`src/rtl/serial_tx.sv`:
```
// Serial transmitter: start bit, DATA_WIDTH data bits LSB first, stop bit,
// each held for CLKS_PER_BIT clocks, with a valid/ready word interface.
module serial_tx #(
    parameter int unsigned DATA_WIDTH   = 8,
    parameter int unsigned CLKS_PER_BIT = 4
) (
    input  logic                  clk,
    input  logic                  reset,
    input  logic [DATA_WIDTH-1:0] tx_data,
    input  logic                  tx_valid,
    output logic                  tx_ready,
    output logic                  tx_out,
    output logic                  tx_busy,
    output logic                  tx_done
);

    localparam int unsigned CNT_W = (CLKS_PER_BIT > 1) ? $clog2(CLKS_PER_BIT) : 1;
    localparam int unsigned IDX_W = (DATA_WIDTH > 1) ? $clog2(DATA_WIDTH) : 1;
    localparam logic [CNT_W-1:0] CNT_LAST = CNT_W'(CLKS_PER_BIT - 1);
    localparam logic [IDX_W-1:0] IDX_LAST = IDX_W'(DATA_WIDTH - 1);

    typedef enum logic [1:0] {
        IDLE  = 2'd0,
        START = 2'd1,
        DATA  = 2'd2,
        STOP  = 2'd3
    } state_t;

    state_t                state, state_d;
    logic [CNT_W-1:0]      cnt, cnt_d;
    logic [IDX_W-1:0]      idx, idx_d;
    logic [DATA_WIDTH-1:0] shreg, shreg_d;
    logic                  out_d, busy_d, done_d;
    logic                  bit_end;

    assign tx_ready = (state == IDLE);
    assign bit_end  = (cnt == CNT_LAST);

    // State, counters and registered line outputs
    always_ff @(posedge clk) begin
        if (reset) begin
            state   <= IDLE;
            cnt     <= '0;
            idx     <= '0;
            shreg   <= '0;
            tx_out  <= 1'b1;
            tx_busy <= 1'b0;
            tx_done <= 1'b0;
        end else begin
            state   <= state_d;
            cnt     <= cnt_d;
            idx     <= idx_d;
            shreg   <= shreg_d;
            tx_out  <= out_d;
            tx_busy <= busy_d;
            tx_done <= done_d;
        end
    end

    // Next state; out_d is the line level for the cycle after this edge
    always_comb begin
        state_d = state;
        cnt_d   = cnt;
        idx_d   = idx;
        shreg_d = shreg;
        out_d   = tx_out;
        busy_d  = tx_busy;
        done_d  = 1'b0;

        case (state)
            IDLE: begin
                out_d  = 1'b1;
                busy_d = 1'b0;
                if (tx_valid) begin
                    state_d = START;
                    shreg_d = tx_data;
                    cnt_d   = '0;
                    idx_d   = '0;
                    out_d   = 1'b0;
                    busy_d  = 1'b1;
                end
            end
            START: begin
                if (bit_end) begin
                    state_d = DATA;
                    cnt_d   = '0;
                    out_d   = shreg[0];
                end else begin
                    cnt_d = cnt + CNT_W'(1);
                end
            end
            DATA: begin
                if (bit_end) begin
                    cnt_d = '0;
                    if (idx == IDX_LAST) begin
                        state_d = STOP;
                        out_d   = 1'b1;
                    end else begin
                        idx_d   = idx + IDX_W'(1);
                        shreg_d = shreg >> 1;
                        out_d   = shreg_d[0];
                    end
                end else begin
                    cnt_d = cnt + CNT_W'(1);
                end
            end
            STOP: begin
                if (bit_end) begin
                    state_d = IDLE;
                    cnt_d   = '0;
                    out_d   = 1'b1;
                    busy_d  = 1'b0;
                    done_d  = 1'b1;
                end else begin
                    cnt_d = cnt + CNT_W'(1);
                end
            end
            default: begin
                state_d = IDLE;
                out_d   = 1'b1;
                busy_d  = 1'b0;
            end
        endcase
    end

endmodule

```
`config.mk`:
```
export PLATFORM = ihp-sg13g2
export DESIGN_NAME = serial_tx
export DESIGN_NICKNAME = d
export VERILOG_FILES = /design/src/rtl/serial_tx.sv
export SDC_FILE = /design/constraint.sdc
export NUM_CORES = 1
export LEC_CHECK = 0
export BUFFER_PORTS_ARGS = -buffer_cell sg13g2_buf_2
export CAP_MARGIN = 20
export CELL_PAD_IN_SITES_DETAIL_PLACEMENT = 1
export CELL_PAD_IN_SITES_GLOBAL_PLACEMENT = 1
export CORE_ASPECT_RATIO = 1.1
export CORE_MARGIN = 18
export CORE_UTILIZATION = 41
export DETAILED_ROUTE_END_ITERATION = 16
export PLACE_DENSITY_LB_ADDON = 0.1
export SETUP_SLACK_MARGIN = 0.5
export SLEW_MARGIN = 0
export SYNTH_ARGS = -nofsm -noshare
export SYNTH_HDL_FRONTEND = slang
export SYNTH_SLANG_ARGS = --single-unit
```
`constraint.sdc`:
```
create_clock -name clk -period 0.94 [get_ports clk]
set_input_delay 0.094 -clock clk [delete_from_list [all_inputs] [get_ports clk]]
set_output_delay 0.094 -clock clk [all_outputs]
set_load 0.005 [all_outputs]
```
### Yosys cells after proc, flatten, opt, wreduce, memory -nomap -nowiden

Index checks and enable logic that the tools add are counted.

| operators by class | value |
|---|---|
| add/sub/neg operators | 2 |
| multiply operators | 0 |
| divide/modulo/power cells | 0 |
| $lt $le $gt $ge | 0 |
| equality and inequality tests | 11 |
| shift-type cells | 0 |
| multiplexer cells | 27 |
| bitwise gates (word level) | 1 |
| reductions and logical operators | 9 |

Operator list:

| cell | count |
|---|---|
| $mux 8 | 3 |
| $pmux 8 s2 | 1 |
| $mux 2 | 7 |
| $ne 2x2->1 const B | 6 |
| $mux 3 | 3 |
| $mux 1 | 8 |
| $pmux 2 s4 | 1 |
| $eq 2x2->1 const B | 3 |
| $pmux 3 s2 | 1 |
| $reduce_and 5->1 | 1 |
| $pmux 1 s4 | 1 |
| $pmux 2 s2 | 1 |
| $reduce_and 4->1 | 1 |
| $reduce_bool 2->1 | 2 |
| $add 3x1->3 const B | 1 |
| $eq 3x3->1 const B | 1 |
| $reduce_and 3->1 | 1 |
| $reduce_or 3->1 | 1 |
| $add 2x1->2 const B | 1 |
| $eq 2x1->1 const B | 1 |
| $logic_not 2->1 | 1 |
| $pmux 1 s2 | 1 |
| $reduce_and 2->1 | 1 |
| $reduce_or 2->1 | 1 |
| $not 1->1 | 1 |

| word-level totals | value |
|---|---|
| flip-flop bits (word level) | 18 |
| bits in latches | 0 |
| RAM bits | 0 |
| memory bits (read-only) | 0 |
| bits of input ports | 11 |
| output and inout bits | 4 |
| word-level logic and storage cells | 57 |
| memories | 0 |

### Longest topological paths before layout

Gate-level depths: netlist of the first run.

| logic depth | value |
|---|---|
| depth in word-level cells | 4 |
| mapped depth | 6 |
| mapped depth without buffers | 4 |

### Least setup slack after synthesis of the first run

Ideal clock, no wire load.

| timing path | value |
|---|---|
| path type | register to register |
| start point | register cnt[0] |
| end point | register shreg[4] |
| library setup time | 0.123 ns |
| arrival | 0.907 ns |
| data required time | 0.817 ns |
| setup slack | -0.090 ns |
| cell stages (with the launch flop) | 7 |
| path buffers | 2 |
| period minus slack after synthesis | 1.030 ns |
| path through | dfrbpq_1 > nand3_1 > a221oi_1 > buf_4 > buf_16 > nand2b_1 > a21oi_2 |

| on the way | value |
|---|---|
| longest elaborated chain between the ends | 3 |

RTL lines:

| what | line | text |
|---|---|---|
| start: declaration | 30 | `logic [CNT_W-1:0] cnt, cnt_d;` |
| start signal: assignment | 51 | `cnt <= cnt_d;` |
| $eq 2x2->1 | 37 | `assign bit_end = (cnt == CNT_LAST);` |
| $ne 2x2->1 (no source line) | - |  |
| $reduce_and 4->1 (no source line) | - |  |
| end signal: assignment | 53 | `shreg <= shreg_d;` |
| end: declaration | 32 | `logic [DATA_WIDTH-1:0] shreg, shreg_d;` |

Every way passes these cells.
A chain may end at the register's enable or synchronous reset.

### Worst setup path after layout of the first run

| timing path | value |
|---|---|
| start point | register state[1] |
| end point | register shreg[0] |

| on the way | value |
|---|---|
| longest elaborated chain between the ends | 3 |
| elaborated cells on any way between the ends | 8 |
| those cells by class | eq/ne (4); mux (1); reduce/logical (3) |

RTL lines:

| what | line | text |
|---|---|---|
| start: declaration | 29 | `state_t state, state_d;` |
| start signal: assignment | 50 | `state <= state_d;` |
| $eq 2x2->1 / $logic_not 2->1 (equally long branches) | 70 | `case (state)` |
| $ne 2x2->1 (no source line) / $reduce_bool 2->1 (equally long branches) | - |  |
| $reduce_and 4->1 (no source line) | - |  |

Several ways; a longest one is shown, not always the timed one.

==> results_dict.tcl, run 1 <==
set metrics [dict create \
    grt-ovfl-total 0 \
    period_share_pct 108.3 \
    synth_seq_cells 18 \
    arrival_ps 1100 \
    power_density_nw_per_um2 617.4 \
    portBuffers 14 \
    avgSynthCellArea_um2 17.66 \
    ir_worst_vdd_mv 5.463 \
    slew_viol_final 0 \
    cts_tree "built" \
    fin_area_um2 2524 \
    grt.total_usage_pct 5.709 \
    taps 0 \
    seqCellArea_um2 894.5 \
    drt_pass1_iterations 4 \
    clock_path_buffers 2 \
    cts_root_buffer "buf_2" \
    wl_metal3_um 1560 \
    hold_viol 0 \
    wl_per_cell_um 23.66 \
    violations "setup timing" \
    wl_metal4_um 97 \
    drc 0 \
    grt_antenna_before_repair 0 \
    wl_metal2_um 2412 \
    slew_headroom_pct 91.56 \
    clk-insertion-delay-late_ps 190 \
    status "complete, but fails checks" \
    dpl-instance-area_um2 2185 \
    die_area_um2 10600 \
    rsz0062_at_grt "yes" \
    die_w_um 99.81 \
    synth_seq_area_share_pct 48.02 \
    r2r_setup_slack_ps -80 \
    totalWireLength_um 4069 \
    fin_hold_ws_ps 79.71 \
    synth_area_leaders "dfrbpq_1 48%, mux2_1 7.9%, a21oi_2 5.5%" \
    numCtsBuffers 5 \
    yosysTopAreaCell "dfrbpq_1" \
    min_path_type "input port to flip-flop" \
    htreeDepth 2 \
    maxCapViolations 0 \
    fmax_ghz 0.9821 \
    cts.clk_slew.worst_paths_ps 60 \
    clock-sinks 18 \
    die_h_um 106.2 \
    ys_types 25 \
    critPathMaxFanout 5 \
    synthesis.instances 104 \
    final_layout_size_suffix_gt1_share_pct 38.95 \
    antenna_left 0 \
    ys.warnings.count 1 \
    viasPerCell 5.413 \
    dp_hpwl_um 2734 \
    netlist_area_um2 1836 \
    yosys.area.top_type_share_pct 48.02 \
    worstMarginPinSlew_ps 211.7 \
    cts_hold_buffers 0 \
    diodes 0 \
    setup_tns_ps -704.6 \
    layout_setup_ws_ps -78.21 \
    period_needed_ps 1018 \
    critPathRequiredTime_ps 1020 \
    grt_pass1_vias 979 \
    skew_ps 7.960 \
    startpoint_type "flip-flop" \
    gp_congestion 0.4556 \
    routed-via-count 931 \
    floorplan.core_area_um2 4311 \
    path_class "flip-flop to flip-flop" \
    leakagePower_uw 0.1065 \
    nets 183 \
    finalSetupViolCount 12 \
    start_util_pct 42.59 \
    rows 18 \
    first_iter_violations 45 \
    multiInputGateArea_um2 883.6 \
    io_pins 15 \
    grt_max_degree 9 \
    grt_pass1_wl_um 6321 \
    fillCellCount 312 \
    area_growth_pct 37.45 \
    end_kind "flip-flop" \
    drv_fanout 0 \
]
==> cell usage in the layout (no fill, tap or decap), types with 2 or more instances in the layout <==
master and instances:
nor2b_1 2, nand3_1 5, buf_8 8, a21oi_1 3, mux2_1 8, nor2_1 4, nor2_2 2, inv_1 5
buf_1 23, o21ai_1 6, dfrbpq_1 11, nand2b_1 11, nor3_2 3, a221oi_1 2, dfrbpq_2 7, tiehi 18
buf_2 24, nand2_2 8, a21oi_2 11, nand2_1 2
==> cells in the mapped netlist <==
cell      count
nand2b_1     11
nor3_1        4
a21oi_1       7
xor2_1        1
buf_16        1
nor4_1        2
nor2_1        6
or2_1         1
buf_4         3
mux2_1        8
o21ai_1       6
buf_2         1
and3_1        1
dfrbpq_1     18
inv_1         3
nand3_1       5
nand2_1       3
tiehi         1
buf_1         2
nand2_2       7
a21oi_2       7
or4_1         1
nor2b_1       2
a221oi_1      2
or2_2         1
==> metal layers <==
layer / vias to the layer above / part of all wire (%) / track usage [%]
Metal2: 424 / 59 / 15.37
Metal5: - / 0 / 0
Metal1: 490 / - / -
Metal3: 17 / 38 / 8.155
Metal4: 0 / 2.4 / 0.1874
==> critical path, stage by stage, from the launching register on <==
cell      delay [ps]
dfrbpq_2         210
buf_1             80
buf_8             80
a221oi_1         150
buf_2            150
buf_2            100
nand2b_1          80
a21oi_2           50
==> metrics by stage <==
stage / util [%] / instances / worst slack, ps / power, µW
after floorplan: - / 121 / -41.36 / 1209
after global placement: 50.67 / 149 / 25.83 / 1241
after detailed placement: 50.67 / 149 / -58.51 / 1248
after CTS: 54.80 / 164 / -70.31 / 1546
after global routing: 58.54 / 172 / -182.8 / 1622
final: 58.54 / 172 / -78.21 / 1558
==> registers in the layout (all words and copies together), names as in the netlist <==
name and flops:
shreg 8, idx 3, cnt 2, state 2, tx_busy 1, tx_done 1
tx_out 1
==> logic make-up after synthesis <==
logic type             synth area share, %
AND/OR/NAND/NOR                      22.33
AO/OA/AOI/OAI                        13.54
flip-flops                           48.02
buffers and inverters                7.016
multiplexers                         7.905
XOR/XNOR                            0.7905
other                               0.3953
==> what timing repair did <==
action	CTS	global route
gates resized for setup	13	12
setup endpoints to repair	22	22
hold endpoints to repair	0	0
pin swaps	6	15
setup buffers	8	8
==> final timing paths <==
path | from | endpoint | cells after the start
setup / recovery | state[1]$_SDFFE_PP0P_ | shreg[0]$_SDFFE_PP0P_ | 7
hold / removal | reset | state[0]$_SDFFE_PP0P_ | 2
setup reg to reg | state[1]$_SDFFE_PP0P_ | shreg[0]$_SDFFE_PP0P_ | 7
hold reg to reg | shreg[7]$_SDFFE_PP0P_ | shreg[7]$_SDFFE_PP0P_ | 2
==> where the power goes <==
| group | internal (µW) | switching [µW] | total, µW |
|---|---|---|---|
| Sequential | 1070 | 13.2 | 1080 |
| Combinational | 94.9 | 90.5 | 185 |
| Clock | 112 | 178 | 290 |
==> layout make-up <==
type	count	area share (%)
clock inverter	2	0.4313
clock buffer	5	1.797
timing repair buffer	51	21.50
tie	18	5.176
sequential	18	35.44
multi-input combinational	75	35.01
inverter	3	0.6470
No activity file was read; power rests on OpenSTA's default activity.
==> run 2, diff against run 1 <==
--- a/config.mk
+++ b/config.mk
@@ -9,10 +9,9 @@
 export CAP_MARGIN = 20
 export CELL_PAD_IN_SITES_DETAIL_PLACEMENT = 1
 export CELL_PAD_IN_SITES_GLOBAL_PLACEMENT = 1
-export CORE_ASPECT_RATIO = 1.1
-export CORE_MARGIN = 18
-export CORE_UTILIZATION = 41
+export CORE_AREA = 18 18 81 84
 export DETAILED_ROUTE_END_ITERATION = 16
+export DIE_AREA = 0 0 99 102
 export PLACE_DENSITY_LB_ADDON = 0.1
 export SETUP_SLACK_MARGIN = 0.5
 export SLEW_MARGIN = 0
==> constraint.sdc (replaced) <==
create_clock -name clk -period 1.2 [get_ports clk]
set_input_delay 0.12 -clock clk [delete_from_list [all_inputs] [get_ports clk]]
set_output_delay 0.12 -clock clk [all_outputs]
set_load 0.005 [all_outputs]
==> results_dict.tcl, run 2 (synthesis gave the netlist of run 1 again) <==
set metrics [dict create \
    ir_worst_vdd_mv 3.595 \
    grt_antenna_before_repair 0 \
    power_density_nw_per_um2 514.0 \
    diodes 0 \
    fillCellCount 273 \
    end_kind "flip-flop" \
    grt_pass1_wl_um 5731 \
    drv_fanout 0 \
    multiInputGateArea_um2 861.8 \
    hold_viol 0 \
    grt.total_usage_pct 5.350 \
    final_layout_size_suffix_gt1_share_pct 37.74 \
    leakagePower_uw 0.1015 \
    maxCapViolations 0 \
    status "finished clean" \
    clock-sinks 18 \
    die_h_um 102 \
    min_path_type "input port to flip-flop" \
    rows 17 \
    numCtsBuffers 5 \
    dp_hpwl_um 2365 \
    die_w_um 99 \
    antenna_left 0 \
    arrival_ps 1100 \
    final_util_pct 58.46 \
    start_util_pct 45.79 \
    first_iter_violations 42 \
    path_class "flip-flop to flip-flop" \
    startpoint_type "flip-flop" \
    critPathMaxFanout 7 \
    setup_tns_ps 0 \
    grt-ovfl-total 0 \
    cts.clk_slew.worst_paths_ps 60 \
    floorplan.core_area_um2 4010 \
    clk-insertion-delay-late_ps 190 \
    io_pins 15 \
    gp_congestion 0.4552 \
    portBuffers 14 \
    largestRegisters "shreg x8, idx x3" \
    crit_top_cell "nand2b_1" \
    cts_root_buffer "buf_2" \
    wl_per_cell_um 22.70 \
    largest_register_ffs 8 \
    cts_tree "built" \
    layout_commonest_cell "buf_2" \
    grt_max_degree 9 \
    routed-via-count 870 \
    nets 170 \
    die_area_um2 10100 \
    layout_common_cells "26 x buf_2, 18 x tiehi, 12 x dfrbpq_1, 12 x buf_1" \
    slew_headroom_pct 91.45 \
    fmax_ghz 0.9743 \
    grt_pass1_vias 906 \
    cp_num_buf_inv 1 \
    period_needed_ps 1026 \
    area_growth_pct 27.67 \
    seqCellArea_um2 892.7 \
    viasPerCell 5.472 \
    critPathRequiredTime_ps 1280 \
    slew_viol_final 0 \
    crit_family "compound AO/OA/AOI/OAI gates" \
    worstMarginPinSlew_ps 214.4 \
    clock_path_buffers 2 \
    drc 0 \
    max_flop_register "shreg" \
    skew_ps 9.197 \
    crit_chain "nand2b_1, a221oi_1, buf_2, nand2b_1, a21oi_2" \
    layout_setup_ws_ps 173.6 \
    drt_pass1_iterations 4 \
    finalSetupViolCount 0 \
    crit_slowest_cell "a221oi_1" \
    totalWireLength_um 3610 \
    cts_hold_buffers 0 \
    rsz0062_at_grt "yes" \
    period_share_pct 85.54 \
    htreeDepth 2 \
    max_stage_delay_ps 250 \
    pre_cts_slack_ps 106.7 \
    taps 0 \
]
==> run 2: changes by cell type in the layout (fill, tap and decap cells not counted) <==
cell / delta
nor4_2: -1
dfrbpq_2: -1
nor2_1: +1
nor4_1: +1
buf_8: -4
dfrbpq_1: +1
and3_2: -1
nor3_1: +1
nor2_2: -1
and3_1: +1
buf_1: -11
nor3_2: -1
buf_2: +2
==> run 2: worst paths after layout <==
check | startpoint | endpoint | slack (ps) | cells past startpoint
worst max register to register | state[1]$_SDFFE_PP0P_ | shreg[0]$_SDFFE_PP0P_ | 170 | 5
worst min register to register | shreg[2]$_SDFFE_PP0P_ | shreg[2]$_SDFFE_PP0P_ | 310 | 2
worst max-delay path | state[1]$_SDFFE_PP0P_ | shreg[0]$_SDFFE_PP0P_ | 170 | 5
worst min-delay path | reset | tx_done$_SDFF_PP0_ | 110 | 2
==> run 2: metal layers <==
metal,wire (µm),vias to the layer above,GRT usage [%]
Metal5,0,-,0
Metal4,115,0,0.4231
Metal3,1401,21,7.061
Metal1,-,461,-
Metal2,2093,388,14.76
==> run 2: cell type report <==
class / count / share of cell area (%)
tie cells: 18 / 5.573
inverters: 3 / 0.6966
repair buffers: 38 / 16.49
flip-flops and latches: 18 / 38.08
multi-input cells: 75 / 36.76
clock inverters: 2 / 0.4644
clock buffers: 5 / 1.935
==> run 2: report_power, final <==
group	switching [µW]	internal, µW
clock	138	87.9
combinational	63.6	65.0
sequential	12.8	837
==> run 2: per-stage QoR <==
stage / hold WS [ps] / power, µW / cell area (µm²) / std cells
after floorplan: 201.5 / 939.7 / 1963 / 121
after global placement: 296.2 / 959.1 / 2045 / 137
after detailed placement: 304.7 / 961.7 / 2045 / 137
after CTS: 99.35 / 1205 / 2299 / 156
after global routing: 93.32 / 1256 / 2344 / 159
final: 109.4 / 1205 / 2344 / 159
==> run 2: repair_timing <==
action                     CTS  global route
setup endpoints to repair   19            19
setup buffers               12             3
pin swaps                   14             3
hold endpoints to repair     0             0
resized for setup           24             4
